`config.mk`:
```
export PLATFORM = ihp-sg13g2
export DESIGN_NAME = ball_motion_flat
export DESIGN_NICKNAME = d
export VERILOG_FILES = /design/src/rtl/ball_motion_pkg.sv /design/src/rtl/ball_motion_if.sv /design/src/rtl/ball_motion_friction_decay.sv /design/src/rtl/ball_motion.sv /design/src/flat_wrapper.sv
export SDC_FILE = /design/constraint.sdc
export NUM_CORES = 1
export LEC_CHECK = 0
export BUFFER_PORTS_ARGS = -buffer_cell sg13g2_buf_2
export CORE_ASPECT_RATIO = 0.6
export CORE_UTILIZATION = 45
export DETAILED_ROUTE_END_ITERATION = 12
export GPL_ROUTABILITY_DRIVEN = 0
export PLACE_DENSITY = 0.7
export SLEW_MARGIN = 5
export SYNTH_ARGS = -nofsm -noshare
export SYNTH_HDL_FRONTEND = slang
export SYNTH_HIERARCHICAL = 1
export SYNTH_SLANG_ARGS = --single-unit
export TNS_END_PERCENT = 5
```
`constraint.sdc`:
```
create_clock -name clk -period 5.3 [get_ports clk]
set_input_delay 1.06 -clock clk [delete_from_list [all_inputs] [get_ports clk]]
set_output_delay 1.06 -clock clk [all_outputs]
set_load 0.1 [all_outputs]
```
`src/rtl/ball_motion_pkg.sv`:
```
// Shared types, table bounds and velocity helpers for the per-ball kinematics stage.
package ball_motion_pkg;

    typedef enum logic [1:0] {
        READY   = 2'd0,
        ROLLING = 2'd1,
        SUNK    = 2'd2
    } ball_state_t;

    localparam int POS_W     = 17;
    localparam int VEL_W     = 11;
    localparam int FRAC_BITS = 6;
    localparam int MIN_X     = 0;
    localparam int MAX_X     = 607;
    localparam int MIN_Y     = 0;
    localparam int MAX_Y     = 447;

    localparam logic signed [VEL_W-1:0] VEL_MAX = 11'sd1023;

    typedef struct packed {
        logic signed [POS_W-1:0] pos;
        logic signed [VEL_W-1:0] vel;
    } axis_t;

    // The one unrepresentable-after-negation value, -1024, is pulled in to -1023.
    function automatic logic signed [VEL_W-1:0] sat_vel(input logic signed [VEL_W-1:0] v);
        return (v < -VEL_MAX) ? -VEL_MAX : v;
    endfunction

    function automatic axis_t integrate_axis(
        input logic signed [POS_W-1:0] pos,
        input logic signed [VEL_W-1:0] vel,
        input logic signed [POS_W-1:0] lo,
        input logic signed [POS_W-1:0] hi
    );
        axis_t                   res;
        logic signed [POS_W-1:0] sum;
        sum     = pos + {{(POS_W-VEL_W){vel[VEL_W-1]}}, vel};
        res.pos = sum;
        res.vel = vel;
        if (sum < lo) begin
            res.pos = lo;
            res.vel = -vel;
        end else if (sum > hi) begin
            res.pos = hi;
            res.vel = -vel;
        end
        return res;
    endfunction

endpackage

```
`src/rtl/ball_motion_if.sv`:
```
// Signal bundle between hit_controller/cue logic and one ball_motion instance.
interface ball_motion_if;
    import ball_motion_pkg::*;

    logic                    startOfFrame;
    logic                    collisionOccurred;
    logic signed [VEL_W-1:0] velXIn;
    logic signed [VEL_W-1:0] velYIn;
    logic                    holeHit;
    logic [2:0]              holeNum;
    logic                    shotValid;
    logic signed [VEL_W-1:0] shotVelX;
    logic signed [VEL_W-1:0] shotVelY;
    logic                    respawn;
    logic signed [VEL_W-1:0] topLeftX;
    logic signed [VEL_W-1:0] topLeftY;
    logic signed [VEL_W-1:0] velX;
    logic signed [VEL_W-1:0] velY;
    logic                    ballVisible;
    logic                    ballMoving;
    logic [2:0]              sunkHoleNum;

    modport master (
        output startOfFrame, collisionOccurred, velXIn, velYIn, holeHit, holeNum,
               shotValid, shotVelX, shotVelY, respawn,
        input  topLeftX, topLeftY, velX, velY, ballVisible, ballMoving, sunkHoleNum
    );

    modport slave (
        input  startOfFrame, collisionOccurred, velXIn, velYIn, holeHit, holeNum,
               shotValid, shotVelX, shotVelY, respawn,
        output topLeftX, topLeftY, velX, velY, ballVisible, ballMoving, sunkHoleNum
    );
endinterface

```
`src/rtl/ball_motion_friction_decay.sv`:
```
// One velocity axis moved i_step toward zero when enabled; never crosses zero.
module ball_motion_friction_decay
    import ball_motion_pkg::*;
(
    input  logic signed [VEL_W-1:0] i_vel,
    input  logic signed [VEL_W-1:0] i_step,
    input  logic                    i_en,
    output logic signed [VEL_W-1:0] o_vel
);
    always_comb begin
        o_vel = i_vel;
        if (i_en) begin
            if (i_vel > i_step)
                o_vel = i_vel - i_step;
            else if (i_vel < -i_step)
                o_vel = i_vel + i_step;
            else
                o_vel = '0;
        end
    end
endmodule

```
`src/rtl/ball_motion.sv`:
```
// Per-ball kinematics: latches hit/shot events between frames, integrates and applies friction per frame.
//   state   | meaning
//   READY   | at rest, accepts a cue shot
//   ROLLING | moving; integrates, decays, honours collision overrides
//   SUNK    | in a hole, invisible until respawn
module ball_motion
    import ball_motion_pkg::*;
#(
    parameter int INIT_X        = 100,
    parameter int INIT_Y        = 200,
    parameter int FRICTION_DIV  = 4,
    parameter int FRICTION_STEP = 1
) (
    input  logic         clk,
    input  logic         resetN,
    ball_motion_if.slave bus
);
    localparam int CNT_W = (FRICTION_DIV > 1) ? $clog2(FRICTION_DIV) : 1;
    localparam logic signed [POS_W-1:0] INIT_PX = POS_W'(INIT_X << FRAC_BITS);
    localparam logic signed [POS_W-1:0] INIT_PY = POS_W'(INIT_Y << FRAC_BITS);
    localparam logic signed [POS_W-1:0] LO_X    = POS_W'(MIN_X << FRAC_BITS);
    localparam logic signed [POS_W-1:0] HI_X    = POS_W'(MAX_X << FRAC_BITS);
    localparam logic signed [POS_W-1:0] LO_Y    = POS_W'(MIN_Y << FRAC_BITS);
    localparam logic signed [POS_W-1:0] HI_Y    = POS_W'(MAX_Y << FRAC_BITS);
    localparam logic signed [VEL_W-1:0] STEP_V  = VEL_W'(FRICTION_STEP);

    ball_state_t             r_state, w_state_nx;
    logic signed [POS_W-1:0] r_pos_x, r_pos_y, w_pos_x_nx, w_pos_y_nx;
    logic signed [VEL_W-1:0] r_vel_x, r_vel_y, w_vel_x_nx, w_vel_y_nx;
    logic [CNT_W-1:0]        r_fric_cnt, w_cnt_nx;
    logic [2:0]              r_sunk_num, w_sunk_nx;
    logic                    r_col_pend, r_hole_pend, r_shot_pend, r_resp_pend;
    logic signed [VEL_W-1:0] r_col_vx, r_col_vy, r_shot_vx, r_shot_vy;
    logic [2:0]              r_hole_num;

    logic signed [VEL_W-1:0] w_base_vx, w_base_vy, w_fric_vx, w_fric_vy;
    axis_t                   w_int_x, w_int_y;
    logic                    w_fric_tc;

    // READY only integrates on a shot; ROLLING uses a pending override if there is one.
    assign w_base_vx = (r_state == READY) ? r_shot_vx : (r_col_pend ? r_col_vx : r_vel_x);
    assign w_base_vy = (r_state == READY) ? r_shot_vy : (r_col_pend ? r_col_vy : r_vel_y);
    assign w_int_x   = integrate_axis(r_pos_x, w_base_vx, LO_X, HI_X);
    assign w_int_y   = integrate_axis(r_pos_y, w_base_vy, LO_Y, HI_Y);
    assign w_fric_tc = (r_fric_cnt == CNT_W'(FRICTION_DIV - 1));

    ball_motion_friction_decay u_fric_x (
        .i_vel(w_int_x.vel), .i_step(STEP_V), .i_en(w_fric_tc), .o_vel(w_fric_vx)
    );
    ball_motion_friction_decay u_fric_y (
        .i_vel(w_int_y.vel), .i_step(STEP_V), .i_en(w_fric_tc), .o_vel(w_fric_vy)
    );

    always_comb begin
        w_state_nx = r_state;
        w_pos_x_nx = r_pos_x;
        w_pos_y_nx = r_pos_y;
        w_vel_x_nx = r_vel_x;
        w_vel_y_nx = r_vel_y;
        w_cnt_nx   = r_fric_cnt;
        w_sunk_nx  = r_sunk_num;
        if (r_resp_pend || bus.respawn) begin
            w_state_nx = READY;
            w_pos_x_nx = INIT_PX;
            w_pos_y_nx = INIT_PY;
            w_vel_x_nx = '0;
            w_vel_y_nx = '0;
            w_cnt_nx   = '0;
        end else if (r_state == SUNK) begin
            w_vel_x_nx = '0;
            w_vel_y_nx = '0;
        end else if (r_hole_pend) begin
            w_state_nx = SUNK;
            w_vel_x_nx = '0;
            w_vel_y_nx = '0;
            w_cnt_nx   = '0;
            w_sunk_nx  = r_hole_num;
        end else if ((r_state == ROLLING && r_col_pend) ||
                     (r_state == READY && r_shot_pend && (r_shot_vx != '0 || r_shot_vy != '0))) begin
            w_state_nx = ROLLING;
            w_pos_x_nx = w_int_x.pos;
            w_pos_y_nx = w_int_y.pos;
            w_vel_x_nx = w_int_x.vel;
            w_vel_y_nx = w_int_y.vel;
        end else if (r_state == ROLLING) begin
            w_pos_x_nx = w_int_x.pos;
            w_pos_y_nx = w_int_y.pos;
            w_vel_x_nx = w_fric_vx;
            w_vel_y_nx = w_fric_vy;
            w_cnt_nx   = w_fric_tc ? '0 : r_fric_cnt + 1'b1;
            if (w_fric_vx == '0 && w_fric_vy == '0) begin
                w_state_nx = READY;
                w_cnt_nx   = '0;
            end
        end
    end

    always_ff @(posedge clk or negedge resetN) begin
        if (!resetN) begin
            r_state    <= READY;
            r_pos_x    <= INIT_PX;
            r_pos_y    <= INIT_PY;
            r_vel_x    <= '0;
            r_vel_y    <= '0;
            r_fric_cnt <= '0;
            r_sunk_num <= '0;
        end else if (bus.startOfFrame) begin
            r_state    <= w_state_nx;
            r_pos_x    <= w_pos_x_nx;
            r_pos_y    <= w_pos_y_nx;
            r_vel_x    <= w_vel_x_nx;
            r_vel_y    <= w_vel_y_nx;
            r_fric_cnt <= w_cnt_nx;
            r_sunk_num <= w_sunk_nx;
        end
    end

    // Event capture between frames; the frame pulse consumes and clears everything.
    always_ff @(posedge clk or negedge resetN) begin
        if (!resetN) begin
            r_col_pend  <= 1'b0;
            r_hole_pend <= 1'b0;
            r_shot_pend <= 1'b0;
            r_resp_pend <= 1'b0;
            r_col_vx    <= '0;
            r_col_vy    <= '0;
            r_shot_vx   <= '0;
            r_shot_vy   <= '0;
            r_hole_num  <= '0;
        end else if (bus.startOfFrame) begin
            r_col_pend  <= 1'b0;
            r_hole_pend <= 1'b0;
            r_shot_pend <= 1'b0;
            r_resp_pend <= 1'b0;
        end else begin
            if (bus.collisionOccurred && !r_col_pend) begin
                r_col_pend <= 1'b1;
                r_col_vx   <= sat_vel(bus.velXIn);
                r_col_vy   <= sat_vel(bus.velYIn);
            end
            if (bus.holeHit && !r_hole_pend) begin
                r_hole_pend <= 1'b1;
                r_hole_num  <= bus.holeNum;
            end
            if (bus.shotValid && r_state == READY) begin
                r_shot_pend <= 1'b1;
                r_shot_vx   <= sat_vel(bus.shotVelX);
                r_shot_vy   <= sat_vel(bus.shotVelY);
            end
            if (bus.respawn)
                r_resp_pend <= 1'b1;
        end
    end

    assign bus.topLeftX    = VEL_W'(r_pos_x >>> FRAC_BITS);
    assign bus.topLeftY    = VEL_W'(r_pos_y >>> FRAC_BITS);
    assign bus.velX        = r_vel_x;
    assign bus.velY        = r_vel_y;
    assign bus.ballVisible = (r_state != SUNK);
    assign bus.ballMoving  = (r_state == ROLLING);
    assign bus.sunkHoleNum = r_sunk_num;
endmodule
```
`src/flat_wrapper.sv`:
```
// flat-port wrapper written by rule: the top's interface ports become plain ports
module ball_motion_flat import ball_motion_pkg::*;
#(
    parameter int INIT_X        = 100,
    parameter int INIT_Y        = 200,
    parameter int FRICTION_DIV  = 4,
    parameter int FRICTION_STEP = 1
)
  (clk, resetN, bus_startOfFrame, bus_collisionOccurred, bus_velXIn, bus_velYIn, bus_holeHit, bus_holeNum, bus_shotValid, bus_shotVelX, bus_shotVelY, bus_respawn, bus_topLeftX, bus_topLeftY, bus_velX, bus_velY, bus_ballVisible, bus_ballMoving, bus_sunkHoleNum);
  ball_motion_if bus_i ();
  input  logic clk;
  input  logic resetN;
  input wire logic [$bits(bus_i.startOfFrame)-1:0] bus_startOfFrame;
  input wire logic [$bits(bus_i.collisionOccurred)-1:0] bus_collisionOccurred;
  input wire logic [$bits(bus_i.velXIn)-1:0] bus_velXIn;
  input wire logic [$bits(bus_i.velYIn)-1:0] bus_velYIn;
  input wire logic [$bits(bus_i.holeHit)-1:0] bus_holeHit;
  input wire logic [$bits(bus_i.holeNum)-1:0] bus_holeNum;
  input wire logic [$bits(bus_i.shotValid)-1:0] bus_shotValid;
  input wire logic [$bits(bus_i.shotVelX)-1:0] bus_shotVelX;
  input wire logic [$bits(bus_i.shotVelY)-1:0] bus_shotVelY;
  input wire logic [$bits(bus_i.respawn)-1:0] bus_respawn;
  output wire logic [$bits(bus_i.topLeftX)-1:0] bus_topLeftX;
  output wire logic [$bits(bus_i.topLeftY)-1:0] bus_topLeftY;
  output wire logic [$bits(bus_i.velX)-1:0] bus_velX;
  output wire logic [$bits(bus_i.velY)-1:0] bus_velY;
  output wire logic [$bits(bus_i.ballVisible)-1:0] bus_ballVisible;
  output wire logic [$bits(bus_i.ballMoving)-1:0] bus_ballMoving;
  output wire logic [$bits(bus_i.sunkHoleNum)-1:0] bus_sunkHoleNum;
  assign bus_i.startOfFrame = bus_startOfFrame;
  assign bus_i.collisionOccurred = bus_collisionOccurred;
  assign bus_i.velXIn = bus_velXIn;
  assign bus_i.velYIn = bus_velYIn;
  assign bus_i.holeHit = bus_holeHit;
  assign bus_i.holeNum = bus_holeNum;
  assign bus_i.shotValid = bus_shotValid;
  assign bus_i.shotVelX = bus_shotVelX;
  assign bus_i.shotVelY = bus_shotVelY;
  assign bus_i.respawn = bus_respawn;
  assign bus_topLeftX = bus_i.topLeftX;
  assign bus_topLeftY = bus_i.topLeftY;
  assign bus_velX = bus_i.velX;
  assign bus_velY = bus_i.velY;
  assign bus_ballVisible = bus_i.ballVisible;
  assign bus_ballMoving = bus_i.ballMoving;
  assign bus_sunkHoleNum = bus_i.sunkHoleNum;
  ball_motion #(.INIT_X(INIT_X), .INIT_Y(INIT_Y), .FRICTION_DIV(FRICTION_DIV), .FRICTION_STEP(FRICTION_STEP)) u_core (.clk(clk), .resetN(resetN), .bus(bus_i));
endmodule
```
`ihp-sg13g2_excerpts/config.mk`:
```
# From ihp-sg13g2/config.mk (excerpt)
# A value set with ?= is a default, which the design's own settings replace.
export DONT_USE_CELLS += \
sg13g2_lgcp_1 \
sg13g2_sighold \
sg13g2_slgcp_1 \
sg13g2_dfrbp_2
export IO_PLACER_V ?= Metal2
export IO_PLACER_H ?= Metal3
export CORE_MARGIN ?= 17.5
export PLACE_DENSITY ?= 0.65
export MIN_ROUTING_LAYER    ?= Metal2
export MAX_ROUTING_LAYER    ?= Metal5
```
`ihp-sg13g2_excerpts/tech.lef`:
```
# From ihp-sg13g2/lef/sg13g2_tech.lef (excerpt)
LAYER Metal1
  TYPE ROUTING ;
  DIRECTION HORIZONTAL ;
  PITCH 0.42 ;
  WIDTH 0.16 ;
END Metal1
LAYER Metal2
  TYPE ROUTING ;
  DIRECTION VERTICAL ;
  PITCH 0.48 ;
  WIDTH 0.20 ;
END Metal2
LAYER Metal3
  TYPE ROUTING ;
  DIRECTION HORIZONTAL ;
  PITCH 0.42 ;
  WIDTH 0.20 ;
END Metal3
LAYER Metal4
  TYPE ROUTING ;
  DIRECTION VERTICAL ;
  PITCH 0.48 ;
  WIDTH 0.20 ;
END Metal4
LAYER Metal5
  TYPE ROUTING ;
  DIRECTION HORIZONTAL ;
  PITCH 0.42 ;
  WIDTH 0.20 ;
END Metal5
# From ihp-sg13g2/lef/sg13g2_stdcell.lef (excerpt)
SITE CoreSite
  CLASS CORE ;
  SIZE 0.48 BY 3.78 ;
END CoreSite
```
`ihp-sg13g2_excerpts/setRC.tcl`:
```
# From ihp-sg13g2/setRC.tcl (excerpt)
# Resistance in kohm and capacitance in pF, per um of wire. Final timing uses extracted values instead.
set_layer_rc -layer Metal2 -resistance 2.53519E-03 -capacitance 1.69121E-04
set_layer_rc -layer Metal3 -resistance 1.54329E-03 -capacitance 1.82832E-04
set_layer_rc -layer Metal4 -resistance 6.31424E-04 -capacitance 1.66454E-04
set_layer_rc -layer Metal5 -resistance 6.84051E-04 -capacitance 8.57431E-05
set_wire_rc -signal -resistance 2.07259E-03 -capacitance 1.73072E-04
set_wire_rc -clock -resistance 2.48603E-03 -capacitance 1.44812E-04
```
`ihp-sg13g2_excerpts/cells.lib`:
```
/* An excerpt, not the whole library; the values are those that the flow read. It holds, for a
   selection of cell families, the type with the most instances after synthesis (run 1). Some cells
   of the worst setup path after synthesis (run 1) are included. Some of that path's arcs have their
   delay table, in full. Other cells, attributes and tables are omitted. */
/* ihp-sg13g2/lib/sg13g2_stdcell_typ_1p20V_25C.lib */
library (sg13g2_stdcell_typ_1p20V_25C) {
  delay_model : table_lookup;
  capacitive_load_unit (1,pf);
  leakage_power_unit : "1pW";
  time_unit : "1ns";
  voltage_unit : "1V";
  nom_temperature : 25;
  nom_voltage : 1.2;
  operating_conditions (sg13g2_stdcell_typ_1p20V_25C) {
    process : 1;
    temperature : 25;
    voltage : 1.2;
  }
  lu_table_template (TIMING_DELAY_7x7ds1) {
    variable_1 : input_net_transition;
    variable_2 : total_output_net_capacitance;
  }
  cell (sg13g2_buf_1) {
    area : 7.2576;
    pin (X) {
      direction : "output";
      function : "A";
      timing () {
        related_pin : "A";
        timing_sense : positive_unate;
        timing_type : combinational;
        cell_fall (TIMING_DELAY_7x7ds1) {
          index_1 ("0.0186, 0.0966, 0.174, 0.3294, 0.6408, 1.263, 2.5074");
          index_2 ("0.001, 0.0234, 0.039, 0.0648, 0.108, 0.18, 0.3");
          values ( \
            "0.0526983, 0.107891, 0.142774, 0.200168, 0.296146, 0.455843, 0.722237", \
            "0.0854813, 0.142136, 0.177085, 0.234525, 0.330515, 0.491617, 0.756459", \
            "0.105421, 0.163464, 0.198522, 0.256115, 0.352066, 0.511884, 0.778005", \
            "0.132725, 0.194589, 0.229552, 0.287209, 0.383192, 0.54323, 0.809102", \
            "0.16867, 0.237272, 0.27227, 0.32979, 0.425438, 0.585066, 0.851331", \
            "0.212305, 0.292907, 0.329177, 0.387075, 0.482603, 0.641712, 0.908017", \
            "0.262584, 0.362418, 0.402889, 0.463657, 0.559591, 0.719389, 0.985341" \
          );
        }
      }
    }
    pin (A) {
      direction : "input";
      capacitance : 0.00226339;
      rise_capacitance : 0.00229273;
      fall_capacitance : 0.00223405;
    }
  }
  cell (sg13g2_dfrbpq_1) {
    area : 48.9888;
    cell_leakage_power : 510.516;
    pin (Q) {
      direction : "output";
      function : "IQ";
      timing () {
        related_pin : "CLK";
        timing_sense : non_unate;
        timing_type : rising_edge;
        cell_rise (TIMING_DELAY_7x7ds1) {
          index_1 ("0.0186, 0.0966, 0.174, 0.3294, 0.6408, 1.263, 2.5074");
          index_2 ("0.001, 0.0234, 0.039, 0.0648, 0.108, 0.18, 0.3");
          values ( \
            "0.156312, 0.221556, 0.264872, 0.336742, 0.456284, 0.655461, 0.98727", \
            "0.193883, 0.259702, 0.303134, 0.374646, 0.494267, 0.693571, 1.02603", \
            "0.219552, 0.28525, 0.328671, 0.400172, 0.519756, 0.718981, 1.05283", \
            "0.258003, 0.323679, 0.367198, 0.438686, 0.558207, 0.75734, 1.0894", \
            "0.313349, 0.378983, 0.422406, 0.494019, 0.613563, 0.812697, 1.14462", \
            "0.389671, 0.455303, 0.498808, 0.570266, 0.689911, 0.889149, 1.22102", \
            "0.492522, 0.55849, 0.601935, 0.673454, 0.793027, 0.992345, 1.32417" \
          );
        }
      }
    }
    pin (CLK) {
      direction : "input";
      capacitance : 0.00276968;
      rise_capacitance : 0.00296935;
      fall_capacitance : 0.00253673;
    }
    pin (D) {
      direction : "input";
      capacitance : 0.00141962;
      rise_capacitance : 0.00140953;
      fall_capacitance : 0.00142972;
    }
    pin (RESET_B) {
      direction : "input";
      capacitance : 0.00508666;
      rise_capacitance : 0.00509659;
      fall_capacitance : 0.00507838;
    }
    ff (IQ,IQN) {
      clear : "RESET_B'";
      clocked_on : "CLK";
      next_state : "D";
    }
  }
  cell (sg13g2_mux2_1) {
    area : 18.144;
    cell_leakage_power : 246.339;
    pin (X) {
      direction : "output";
      function : "(!S*A0)+(S*A1)";
    }
    pin (A0) {
      direction : "input";
      capacitance : 0.00278055;
      rise_capacitance : 0.00282301;
      fall_capacitance : 0.00273808;
    }
    pin (A1) {
      direction : "input";
      capacitance : 0.00288461;
      rise_capacitance : 0.0029269;
      fall_capacitance : 0.00284232;
    }
    pin (S) {
      direction : "input";
      capacitance : 0.00505031;
      rise_capacitance : 0.00509659;
      fall_capacitance : 0.00500403;
    }
  }
  cell (sg13g2_nand2_1) {
    area : 7.2576;
    cell_leakage_power : 81.2456;
    pin (Y) {
      direction : "output";
      function : "!(A*B)";
    }
    pin (A) {
      direction : "input";
      capacitance : 0.00288593;
      rise_capacitance : 0.00292764;
      fall_capacitance : 0.00284422;
    }
    pin (B) {
      direction : "input";
      capacitance : 0.00297812;
      rise_capacitance : 0.00309603;
      fall_capacitance : 0.0028602;
    }
  }
  cell (sg13g2_nor2_1) {
    area : 7.2576;
    cell_leakage_power : 82.9235;
    pin (Y) {
      direction : "output";
      function : "!(A+B)";
    }
    pin (A) {
      direction : "input";
      capacitance : 0.00304068;
      rise_capacitance : 0.00301218;
      fall_capacitance : 0.00306918;
    }
    pin (B) {
      direction : "input";
      capacitance : 0.00291906;
      rise_capacitance : 0.00299277;
      fall_capacitance : 0.00284534;
    }
  }
  cell (sg13g2_o21ai_1) {
    area : 9.072;
    cell_leakage_power : 126.64;
    pin (Y) {
      direction : "output";
      function : "!((A1+A2)*B1)";
    }
    pin (A1) {
      direction : "input";
      capacitance : 0.00337155;
      rise_capacitance : 0.00346418;
      fall_capacitance : 0.00327892;
    }
    pin (A2) {
      direction : "input";
      capacitance : 0.0033406;
      rise_capacitance : 0.00352754;
      fall_capacitance : 0.00315366;
    }
    pin (B1) {
      direction : "input";
      capacitance : 0.00320963;
      rise_capacitance : 0.00329962;
      fall_capacitance : 0.00311964;
    }
  }
  cell (sg13g2_or4_1) {
    area : 14.5152;
    pin (X) {
      direction : "output";
      function : "(A+B+C+D)";
      timing () {
        related_pin : "D";
        timing_sense : positive_unate;
        timing_type : combinational;
        cell_fall (TIMING_DELAY_7x7ds1) {
          index_1 ("0.0186, 0.0966, 0.174, 0.3294, 0.6408, 1.263, 2.5074");
          index_2 ("0.001, 0.0234, 0.039, 0.0648, 0.108, 0.18, 0.3");
          values ( \
            "0.140717, 0.227439, 0.269335, 0.331066, 0.429531, 0.590212, 0.856676", \
            "0.166576, 0.253652, 0.295168, 0.357419, 0.455544, 0.61642, 0.883114", \
            "0.190548, 0.278023, 0.319844, 0.382225, 0.48088, 0.641735, 0.908405", \
            "0.228767, 0.317814, 0.359922, 0.422907, 0.522306, 0.683671, 0.950641", \
            "0.28448, 0.377771, 0.420189, 0.482628, 0.582711, 0.744735, 1.0125", \
            "0.356484, 0.462667, 0.506908, 0.571073, 0.669032, 0.830473, 1.09893", \
            "0.458188, 0.582065, 0.629707, 0.696459, 0.79715, 0.960207, 1.22607" \
          );
        }
      }
    }
    pin (A) {
      direction : "input";
      capacitance : 0.00258785;
      rise_capacitance : 0.00260102;
      fall_capacitance : 0.00257468;
    }
    pin (B) {
      direction : "input";
      capacitance : 0.00249715;
      rise_capacitance : 0.00253225;
      fall_capacitance : 0.00246206;
    }
    pin (C) {
      direction : "input";
      capacitance : 0.00246439;
      rise_capacitance : 0.00251537;
      fall_capacitance : 0.00241342;
    }
    pin (D) {
      direction : "input";
      capacitance : 0.00238229;
      rise_capacitance : 0.00248657;
      fall_capacitance : 0.00227801;
    }
  }
}
```
### After elaboration in Yosys (flattened, before gate mapping)

Index checks and enable logic that the tools add are counted.

| storage, ports and cells | value |
|---|---|
| bits in registers | 114 |
| input port bits | 54 |
| output and inout bits | 49 |
| word-level logic and storage cells | 140 |

| cells by class | value |
|---|---|
| add/subtract/negate cells | 9 |
| magnitude comparators | 12 |
| equality and inequality tests | 7 |
| multiplexer cells | 59 |
| bitwise logic cells | 3 |
| reductions and logical operators | 34 |

Operator list:

| cell | number |
|---|---|
| 11-bit 2-to-1 mux | 24 |
| 17-bit 2-to-1 mux | 10 |
| 28-bit 2-to-1 mux | 4 |
| 11-bit less-than comparator, second input constant | 4 |
| 17-bit adder | 2 |
| 17-bit by 1-bit less-than comparator with 1-bit output, second input constant | 2 |
| 2-bit 2-to-1 mux | 13 |
| 11-bit by 2-bit adder with 11-bit output, second input constant | 2 |
| 11-bit by 2-bit > comparator with 1-bit output, second input constant | 2 |
| 11-bit logical NOT | 2 |
| 11-bit by 1-bit less-than comparator with 1-bit output, second input constant | 2 |
| 11-bit negator | 2 |
| 11-bit nonzero test | 2 |
| 11-bit by 2-bit subtractor with 11-bit output, second input constant | 2 |
| 17-bit by 16-bit > comparator with 1-bit output, second input constant | 1 |
| 17-bit > comparator, second input constant | 1 |
| 4-bit AND reduction | 4 |
| 1-bit 2-to-1 mux | 8 |
| 2-bit AND reduction | 4 |
| 2-bit nonzero test | 4 |
| 4-bit nonzero test | 2 |
| 1-bit logical AND | 7 |
| 3-bit nonzero test | 2 |
| 5-bit nonzero test | 1 |
| 10 further kinds | 17 |

### Depth between registers and ports, before layout

Gate-level depths: netlist (run 1).

| logic depth | value |
|---|---|
| depth in word-level cells | 18 |
| mapped depth | 42 |
| gate-level depth less buffers | 31 |

### Modules after synthesis

The synthesis (run 1) kept the hierarchy.

By module, submodules not included:

| module | times used | cells an instance | area each (um2) | sequential area each (um2) |
|---|---|---|---|---|
| ball_motion | 1 | 1043 | 15157.6 | 5437.8 |
| ball_motion_friction_decay at u_core.u_fric_y | 1 | 272 | 2824.7 | 0.0 |
| ball_motion_friction_decay at u_core.u_fric_x | 1 | 268 | 2739.4 | 0.0 |

### Worst setup path after synthesis (run 1)

Ideal clock, no wire load.

| timing | value |
|---|---|
| path type | register to register |
| from | register, netlist name u_core/bus.velX[4] |
| to | register u_core.r_sunk_num[0] (netlist: u_core/bus.sunkHoleNum[0]) |
| setup time | 0.124 ns |
| arrival time | 4.783 ns |
| data required time | 5.176 ns |
| path slack | 0.393 ns |
| cell stages (with the launch flop) | 37 |
| buffers on the path | 6 |
| period minus slack after synthesis | 4.907 ns |
| cells stage by stage | dfrbpq_1 mux2_1 mux2_1 buf_4 xor2_1 and4_1 a22oi_1 o21ai_1 buf_2 buf_8 mux2_1 nor4_1 nand4_1 a21o_1 buf_4 nand2b_1 xnor2_1 nor2_1 nor4_1 o21ai_1 o21ai_1 nand4_1 nand3_1 a221oi_1 buf_4 and2_1 o21ai_1 o21ai_1 nor4_1 nand4_1 or4_1 nand3_1 nor2_1 nor3_1 nand3_1 buf_1 mux2_1 |

RTL lines:

| element | RTL line | source |
|---|---|---|
| end signal, assigned | ball_motion.sv:114 | `r_sunk_num <= w_sunk_nx;` |
| end, declared | ball_motion.sv:31 | `logic [2:0] r_sunk_num, w_sunk_nx;` |

### Cells and area after synthesis (run 1), for the excerpt's cell types

Cells by type:

| library cell | number | area of all instances (um2) |
|---|---|---|
| o21ai_1 | 149 | 1351.7 |
| nand2_1 | 127 | 921.7 |
| nor2_1 | 115 | 834.6 |
| dfrbpq_1 | 111 | 5437.8 |
| mux2_1 | 99 | 1796.3 |
| buf_1 | 89 | 645.9 |
| or4_1 | 10 | 145.2 |
| other types (35) | 883 | 9588.7 |
| total | 1583 | 20721.8 |

### Slew, load and delay along the worst setup path after synthesis (run 1)

Ideal clock, no wire load.

| start of the path | value |
|---|---|
| path type | register to register |
| clock arrival at the launching flip-flop | 0.0000 ns |

Arc by arc:

| library cell | arc | transitions | input transition (ns) | fanout | output load (pF) | cell delay (ns) | arrival at the output (ns) |
|---|---|---|---|---|---|---|---|
| dfrbpq_1 | CLK to Q | rise to rise | 0.0000 | 3 | 0.1054 | 0.4399 | 0.4399 |
| mux2_1 | A0 to X | rise to rise | 0.4317 | 1 | 0.0029 | 0.1928 | 0.6328 |
| mux2_1 | A1 to X | rise to rise | 0.0397 | 1 | 0.0039 | 0.0923 | 0.7251 |
| buf_4 | A to X | rise to rise | 0.0358 | 9 | 0.0359 | 0.1086 | 0.8337 |
| xor2_1 | B to X | rise to rise | 0.0527 | 4 | 0.0112 | 0.1475 | 0.9812 |
| and4_1 | C to X | rise to rise | 0.1256 | 2 | 0.0062 | 0.1914 | 1.1726 |
| a22oi_1 | B2 to Y | rise to fall | 0.0517 | 1 | 0.0033 | 0.0556 | 1.2282 |
| o21ai_1 | A1 to Y | fall to rise | 0.0578 | 1 | 0.0027 | 0.0929 | 1.3211 |
| buf_2 | A to X | rise to rise | 0.0670 | 4 | 0.0214 | 0.1109 | 1.4320 |
| buf_8 | A to X | rise to rise | 0.0561 | 10 | 0.0361 | 0.0879 | 1.5199 |
| mux2_1 | S to X | rise to fall | 0.0329 | 1 | 0.0030 | 0.1507 | 1.6706 |
| nor4_1 | A to Y | fall to rise | 0.0356 | 1 | 0.0031 | 0.1467 | 1.8172 |
| [... 13 more ...] | - | - | - | - | - | - | - |
| and2_1 | A to X | fall to fall | 0.0394 | 1 | 0.0033 | 0.0710 | 3.5870 |
| o21ai_1 | A1 to Y | fall to rise | 0.0229 | 1 | 0.0033 | 0.0845 | 3.6715 |
| o21ai_1 | B1 to Y | rise to fall | 0.0732 | 2 | 0.0060 | 0.0690 | 3.7406 |
| nor4_1 | B to Y | fall to rise | 0.0598 | 1 | 0.0031 | 0.1498 | 3.8903 |
| nand4_1 | C to Y | rise to fall | 0.1207 | 1 | 0.0023 | 0.1210 | 4.0112 |
| or4_1 | D to X | fall to fall | 0.0784 | 1 | 0.0029 | 0.1678 | 4.1790 |
| nand3_1 | C to Y | fall to rise | 0.0417 | 3 | 0.0090 | 0.0648 | 4.2438 |
| nor2_1 | B to Y | rise to fall | 0.0603 | 1 | 0.0028 | 0.0386 | 4.2824 |
| nor3_1 | C to Y | fall to rise | 0.0374 | 3 | 0.0102 | 0.1436 | 4.4260 |
| nand3_1 | C to Y | rise to fall | 0.1678 | 1 | 0.0022 | 0.1068 | 4.5328 |
| buf_1 | A to X | fall to fall | 0.0619 | 4 | 0.0181 | 0.1138 | 4.6465 |
| mux2_1 | S to X | fall to rise | 0.0650 | 1 | 0.0014 | 0.1366 | 4.7831 |

| at the end point | value |
|---|---|
| arrival time | 4.7831 ns |
| data required time | 5.1762 ns |
| path slack | 0.3930 ns |

==> results of run 1 <==
## flip-flops by register name, summed over array words and instances (netlist names), 3 cells and up
name                    flops
u_core/bus.sunkHoleNum      3
u_core/bus.velX            11
u_core/bus.velY            11
u_core/r_col_vx            11
u_core/r_col_vy            11
u_core/r_hole_num           3
u_core/r_pos_x             16
u_core/r_pos_y             15
u_core/r_shot_vx           11
u_core/r_shot_vy           11
## timing repair
item | CTS | global route
endpoints found under the setup margin | 5 | 7
gates resized for setup | 5 | 67
hold buffers | 0 | 0
pin swaps | 12 | 67
setup buffers | 38 | 69
## critical path, delay by kind of cell (launching register included)
family	cells	cell delay [ns]
and+or+nand+nor	16	2.52
AOI/OAI and AO/OA	7	0.84
buffers and inverters	6	0.68
muxes	3	0.53
xor gates and xnor gates	3	0.40
DFF	1	0.21
## cell families (layout without fill, tap and decap cells)
family	after synthesis	after routing	synth area share
simple gates	647	647	0.2858
compound gates	385	385	0.1919
buf+inv	236	462	0.1001
flops	111	111	0.2624
xor+xnor	102	102	0.07145
mux	100	100	0.08765
other cells	2	91	0.0007005
## synth_stat cells, types with 29 or more instances
master / n
o21ai_1: 149
nand2_1: 127
nor2_1: 115
dfrbpq_1: 111
mux2_1: 99
a21oi_1: 91
buf_1: 89
inv_1: 79
xnor2_1: 76
a22oi_1: 60
nor3_1: 59
nand2b_1: 56
nand3_1: 51
a21o_1: 47
and2_1: 43
a221oi_1: 36
nor4_1: 34
nor2b_1: 30
or2_1: 29
## layout make-up
type / count / share of cell area
tie cells: 91 / 0.02782
clock inverters: 1 / 0.0002293
clock buffers: 17 / 0.03156
multi-input cells: 1234 / 0.5651
flip-flops and latches: 111 / 0.2293
repair buffers: 362 / 0.1269
inverters: 82 / 0.01918
## power by group through the flow
stage	sequential, mW	combinational, mW	clock [mW]
floorplan	1.61	2.10	0
global placement	1.58	2.59	0
detailed placement	1.59	2.65	0
CTS	1.58	2.75	0.715
global route	1.60	3.23	0.742
finish	1.58	3.01	0.707
## through the flow
step | utilization | cell area (um^2) | setup WS, ns | std cells | hold slack, ns
after floorplan | - | 21370 | 0.3930 | 1672 | 0.2698
after global placement | 0.4868 | 21880 | -0.1494 | 1776 | 0.2820
after detailed placement | 0.4868 | 21880 | -0.2471 | 1776 | 0.2922
after CTS | 0.5113 | 22980 | 0.008140 | 1832 | 0.3009
after global routing | 0.5283 | 23740 | -0.2748 | 1898 | 0.3240
final | 0.5283 | 23740 | -0.005436 | 1898 | 0.2995
## worst paths after layout
kind | end | slack, ns
max | u_core/bus.sunkHoleNum[2] | -0.005
min in group asynchronous | u_core/r_pos_y[13] | 1.03
max in group asynchronous | u_core/r_fric_cnt[1] | 3.14
min reg2reg | u_core/r_fric_cnt[1] | 0.30
min | u_core/r_fric_cnt[1] | 0.30
max reg2reg | u_core/bus.sunkHoleNum[2] | -0.005
## layer usage
metal / global-route usage / part of all wire / up-vias
Metal1: - / - / 6143
Metal2: 0.2363 / 0.45 / 5776
Metal3: 0.1977 / 0.49 / 498
Metal4: 0.001543 / 0.050 / 19
Metal5: 0.0003802 / 0.0031 / -
==> flow_summary.yaml, run 1 <==
synth:
  synth_cells: 1583
  synthesis.area_mm2: 0.02072
  synth-seq-area-share: 0.2624
  ys_warn_count: 6
  syn_avg_cell_area_um2: 13.09
  ys_top_cells_by_area: "dfrbpq_1 (26%), mux2_1 (8.7%), o21ai_1 (6.5%)"
  synth_seq_cells: 111
  ys.flop_type: "dfrbpq_1"
  synth_top_cell_by_area: "dfrbpq_1"
  synth_top_area_frac: 0.2624
  synthDistinctLibCells: 42
floorplan:
  start_util: 0.4612
  tap_cells: 0
  num_rows: 43
  coreArea_mm2: 0.04494
  fp.dieArea_mm2: 0.06279
  die_w_um: 312.1
  die_h_um: 201.2
  io_pins: 103
global_route:
  antenna_found_initial: 0
  grt_max_degree: 18
  grt.overflow.total: 0
  grt_pass1_vias: 12140
  gr-usage-all-layers: 0.1081
  grt_pass1_wl_um: 80460
cts:
  cts_root_buf: "buf_8"
  cts_buffer_depth: 2
  cts.htree.levels: 4
  clk_latency_ns: 0.30
  path_clk_slew_ns: 0.03
  cts_sinks: 111
  cts_tree: "done"
  cts_buffers: 17
power:
  total_power_mw: 5.295
  power_frac_comb: 0.568
  p_int_mw: 3.026
  seqPwrFrac: 0.299
  ir_drop_mv: 5.804
  p_leak_nw: 1436
  p_per_area_mw_per_mm2: 223.0
  p_sw_frac: 0.4282
  p_switching_mw: 2.267
  clkPwrFrac: 0.133
worst_setup_path:
  required_ns: 5.48
  cpPeakStageDelay_ns: 0.26
  endpoint_kind: "flop"
  critPathMostFrequentCell: "nor4_2"
  startpoint_type: "flop"
  startpoint: "u_core/r_state[0]"
  worst-setup-path-type: "reg -> reg"
  cp_data_arrival_time_ns: 5.49
  r2r-start: "u_core/r_state[0]"
  rr_worst_depth: 35
  cp_max_fo: 7
  cp_slowest_cell: "nand4_1"
route:
  ant_nets: 0
  firstDrtPassIters: 5
  metal2Wirelength_um: 24420
  wl_metal4_um: 2722
  route.metal3.wl_um: 26600
  drt_iter0_markers: 910
  num_vias: 12440
  wl_per_cell_um: 28.40
  wl_um: 53910
  viasPerCell: 6.552
  route.detailed.drc: 0
hold_path:
  min_from: "u_core/r_fric_cnt[1]"
  min_path_type: "reg -> reg"
  min_path_cells: 1
layout:
  area_growth_pct: 14.56
  final_cell_mix: "buf_1 (224), o21ai_1 (149), buf_2 (125)"
  multiInputGateArea_mm2: 0.01342
  final_common_cell: "buf_1"
  drive_gt1_frac: 0.1196
  fin_nets: 1953
  regArea_mm2: 0.005443
  diodes: 0
  fillers: 2670
sta:
  fin_skew_ns: 0.006027
  max_freq_mhz: 188.5
  hold_viol: 0
  finalSetupViolations: 3
  period_minus_slack_ns: 5.305
  maxSlewViolCount: 0
  finalWorstSetupSlack_ns: -0.005436
  rsz0062_at_grt: "yes"
  drv_fanout: 1
  tns_ns: -0.01267
  slew_headroom: 0.7517
  worst-slew-pin-transition_ns: 0.6226
  fin_crit_sh: 1.001
placed_design:
  hpwl_um: 43000
  portBuffers: 99
outcome:
  violations: "fanout limit, setup timing"
  status: "finished with violations"
job:
  max_cap_violations: 0
Note: power is estimated with default switching activity, not from simulation.
==> inputs of run 2 (changes only) <==
- CORE_UTILIZATION: 45 -> 55
- PLACE_DENSITY: 0.7 -> 0.81
==> flow_summary.yaml, run 2 (synthesis results as in run 1) <==
layout:
  fillers: 1931
  layout.cells.non_filler: 1886
  fin_nets: 1941
  top_register: "u_core/r_pos_x"
  final_common_cell: "buf_1"
  area_growth_pct: 14.21
  fin_area_mm2: 0.02367
  final_cell_mix: "buf_1 (213), o21ai_1 (149), buf_2 (124)"
  largest_register_ffs: 16
  final_util: 0.6420
  drive_gt1_frac: 0.1177
  diodes: 0
  largest_registers: "u_core/r_pos_x: 16 flops, u_core/r_pos_y: 15 flops"
placed_design:
  hpwl_um: 41850
  post-place-ws_ns: -0.09540
  dpl_cell_area_mm2: 0.02195
  dp.cells: 1783
  portBuffers: 99
outcome:
  status: "finished with violations"
  violations: "fanout limit"
sta:
  drv_fanout: 1
  hold_viol: 0
  worst-slew-pin-transition_ns: 0.5236
  holdWs_ns: 0.3115
  rsz0062_at_grt: "yes"
  finalSetupViolations: 0
  fin_skew_ns: 0.007116
  fin_crit_sh: 0.9734
  slew_headroom: 0.7912
  tns_ns: 0
  period_minus_slack_ns: 5.159
  maxSlewViolCount: 0
  finalWorstSetupSlack_ns: 0.1408
  max_freq_mhz: 193.8
cts:
  cts_buffers: 17
  cts_sinks: 111
  holdBufCountCts: 0
  cts.htree.levels: 4
  cts_root_buf: "buf_8"
  cts_buffer_depth: 2
  path_clk_slew_ns: 0.03
  clk_latency_ns: 0.31
  cts_tree: "done"
floorplan:
  fp.dieArea_mm2: 0.05294
  die_w_um: 285.6
  tap_cells: 0
  start_util: 0.5621
  die_h_um: 185.4
  io_pins: 103
  num_rows: 39
  coreArea_mm2: 0.03687
route:
  wl_per_cell_um: 28.26
  wl_um: 53300
  drt_iter0_markers: 1169
  num_vias: 12740
  viasPerCell: 6.752
  route.detailed.drc: 0
  ant_nets: 0
  firstDrtPassIters: 5
worst_setup_path:
  endpoint_kind: "flop"
  cp_slowest_cell: "or4_1"
  cpPeakStageDelay_ns: 0.28
  worst-setup-path-type: "reg -> reg"
  startpoint_type: "flop"
  required_ns: 5.49
  critPathMostFrequentCell: "o21ai_1"
  cp_max_fo: 8
  cp_data_arrival_time_ns: 5.35
global_route:
  grt.overflow.total: 0
  grt_pass1_vias: 12230
  grt_pass1_wl_um: 79970
  grt_max_degree: 18
  antenna_found_initial: 0
  gr-usage-all-layers: 0.1275
power:
  ir_drop_mv: 8.615
  p_per_area_mw_per_mm2: 223.8
  p_leak_nw: 955.9
  total_power_mw: 5.297
job:
  max_cap_violations: 0
hold_path:
  min_path_type: "reg -> reg"
==> run 2: cell types whose count changed in the layout (fill, tap and decap cells not counted), sizes merged <==
cell | previous run | this run
buf | 379 | 367
==> run 2: cell type report <==
class / instances / area [um^2] / share of cell area
Clock buffer: 17 / 749.3 / 0.03166
Clock inverter: 1 / 5.443 / 0.0002300
Inverter: 82 / 455.4 / 0.01924
Multi-Input combinational cell: 1234 / 13400 / 0.5662
Sequential cell: 111 / 5443 / 0.2300
Tie cell: 91 / 660.4 / 0.02790
Timing Repair Buffer: 350 / 2954 / 0.1248
==> run 2: power breakdown <==
| part | switching [mW] | internal, mW |
|---|---|---|
| logic | 1.86 | 1.16 |
| clock network | 0.251 | 0.453 |
| registers | 0.167 | 1.40 |
==> run 2: final timing paths <==
check / start / end / slack [ns] / cells past startpoint
max in group asynchronous: resetN / u_core/r_pos_y[6] / 3.50 / 4
min reg2reg: u_core/r_fric_cnt[1] / u_core/r_fric_cnt[1] / 0.31 / 1
min in group asynchronous: resetN / u_core/r_shot_vy[10] / 1.04 / 1
max reg2reg: u_core/r_col_pend / u_core/bus.sunkHoleNum[1] / 0.14 / 36
max: u_core/r_col_pend / u_core/bus.sunkHoleNum[1] / 0.14 / 36
min: u_core/r_fric_cnt[1] / u_core/r_fric_cnt[1] / 0.31 / 1
==> run 2: worst max-delay path, delay by kind of cell (launching register included) <==
kind,cells,cell delay [ns]
buffers and inverters,7,0.83
AOI/OAI and AO/OA,9,1.15
muxes,3,0.50
DFF,1,0.20
xor gates and xnor gates,1,0.17
and+or+nand+nor,16,2.19
==> run 2: repair_timing <==
action,in CTS,in global routing
endpoints found under the setup margin,4,7
setup buffers,8,77
pin swaps,4,73
gates resized for setup,1,68
==> run 2: per-layer routing <==
metal	GRT usage	wire length (um)	vias up
Metal5	0.001762	354	-
Metal4	0.003981	3947	35
Metal3	0.2266	25690	688
Metal2	0.2828	23310	5887
Metal1	-	-	6125
==> inputs of run 3 (changes only) <==
- MAX_ROUTING_LAYER: unset -> Metal4
==> flow_summary.yaml, run 3 (synthesis results as in run 1) <==
floorplan:
  fp.dieArea_mm2: 0.05294
  num_rows: 39
  coreArea_mm2: 0.03687
  die_h_um: 185.4
  start_util: 0.5621
  die_w_um: 285.6
  tap_cells: 0
  io_pins: 103
sta:
  fin_skew_ns: 0.005296
  max_freq_mhz: 193.0
  finalSetupViolations: 0
  fin_crit_sh: 0.9776
  finalWorstSetupSlack_ns: 0.1186
  rsz0062_at_grt: "yes"
  maxSlewViolCount: 0
  slew_headroom: 0.7830
  period_minus_slack_ns: 5.181
  worst-slew-pin-transition_ns: 0.5440
  hold_viol: 0
  drv_fanout: 1
placed_design:
  post-place-ws_ns: -0.09540
  dpl_cell_area_mm2: 0.02195
  portBuffers: 99
  hpwl_um: 41850
layout:
  fin_nets: 1954
  final_cell_mix: "buf_1 (224), o21ai_1 (149), buf_2 (126)"
  drive_gt1_frac: 0.1211
  largest_register_ffs: 16
  top_register: "u_core/r_pos_x"
  multiInputGateArea_mm2: 0.01343
  largest_registers: "u_core/r_pos_x: 16 flops, u_core/r_pos_y: 15 flops"
  diodes: 0
  final_common_cell: "buf_1"
  area_growth_pct: 14.76
  fillers: 1913
  fin_area_mm2: 0.02378
  regArea_mm2: 0.005443
worst_setup_path:
  endpoint_kind: "flop"
  cp_slowest_cell: "a21o_2"
  cp_max_fo: 8
  worst-setup-path-type: "reg -> reg"
  startpoint_type: "flop"
  critPathMostFrequentCell: "buf_2"
  cp_data_arrival_time_ns: 5.37
  cpPeakStageDelay_ns: 0.22
  required_ns: 5.49
power:
  p_leak_nw: 953.1
  ir_drop_mv: 10.25
  power_frac_comb: 0.572
  total_power_mw: 5.328
  p_per_area_mw_per_mm2: 224.0
  seqPwrFrac: 0.295
  p_switching_mw: 2.289
  clkPwrFrac: 0.133
  p_int_mw: 3.038
  p_sw_frac: 0.4296
job:
  max_cap_violations: 0
hold_path:
  min_path_type: "reg -> reg"
global_route:
  grt_max_degree: 18
  grt_pass1_wl_um: 80220
  grt_pass1_vias: 12280
  gr-usage-all-layers: 0.1766
  grt.overflow.total: 0
  antenna_found_initial: 0
cts:
  cts_tree: "done"
  cts_sinks: 111
  clk_latency_ns: 0.31
  cts_buffers: 17
  cts.htree.levels: 4
  cts_root_buf: "buf_8"
  path_clk_slew_ns: 0.03
  cts_buffer_depth: 2
route:
  num_vias: 12830
  route.detailed.drc: 0
  firstDrtPassIters: 5
  viasPerCell: 6.757
  ant_nets: 0
  wl_um: 53510
  wl_per_cell_um: 28.18
  drt_iter0_markers: 1042
outcome:
  status: "finished with violations"
  violations: "fanout limit"
[run 3: final timing paths]
| check | startpoint | to | slack (ns) | cells past startpoint |
|---|---|---|---|---|
| worst min register to register | u_core/r_fric_cnt[1] | u_core/r_fric_cnt[1] | 0.31 | 1 |
| min in group asynchronous | resetN | u_core/r_shot_vy[10] | 1.03 | 1 |
| worst max register to register | u_core/r_state[0] | u_core/bus.sunkHoleNum[1] | 0.12 | 38 |
| worst min-delay path | u_core/r_fric_cnt[1] | u_core/r_fric_cnt[1] | 0.31 | 1 |
| worst max-delay path | u_core/r_state[0] | u_core/bus.sunkHoleNum[1] | 0.12 | 38 |
| max in group asynchronous | resetN | u_core/r_pos_y[6] | 3.50 | 4 |
[run 3: power groups by stage]
stage               clock, mW  combinational [mW]  sequential (mW)
detailed placement          0                2.69             1.58
global route            0.737                3.27             1.59
CTS                     0.709                2.73             1.57
floorplan                   0                2.10             1.61
global placement            0                2.62             1.57
finish                  0.707                3.05             1.57
[run 3: what timing repair did]
item / CTS / global route
hold buffers: 0 / 0
setup buffers: 8 / 90
gates cloned: 0 / 0
setup endpoints to repair: 4 / 7
gates resized for setup: 1 / 74
pin swaps: 4 / 77
[run 3: worst max-delay path: cells and delay by family (launching register included)]
kind                      cells  cell delay, ns
and+or+nand+nor              20            2.50
buffers and inverters        10            1.20
AOI/OAI and AO/OA             6            0.89
DFF                           1            0.18
muxes                         1            0.14
xor gates and xnor gates      1            0.13
[run 3: area by class of cell]
class / count / area share
multi-input combinational: 1234 / 0.5645
sequential: 111 / 0.2289
timing repair buffer: 363 / 0.1279
clock buffer: 17 / 0.03151
tie: 91 / 0.02777
inverter: 82 / 0.01915
clock inverter: 1 / 0.0002289
[run 3: metal layers]
metal / vias up / global-route usage / routed length [um]
Metal1: 6154 / - / -
Metal2: 5905 / 0.2830 / 23500
Metal3: 772 / 0.2287 / 26040
Metal4: 0 / 0.002986 / 3967
Metal5: - / - / 0
[run 3: metrics by stage]
| stage | TNS [ns] | cells | hold WS, ns | util |
|---|---|---|---|---|
| 6_report | 0 | 1899 | 0.3117 | 0.6451 |
| 5_1_grt | -0.6161 | 1899 | 0.3234 | 0.6451 |
| 4_1_cts | 0 | 1809 | 0.3074 | 0.6179 |
| 3_5_place_dp | -0.2604 | 1783 | 0.2951 | 0.5954 |
| 3_3_place_gp | 0 | 1783 | 0.2872 | 0.5954 |
| 2_1_floorplan | 0 | 1672 | 0.2698 | - |
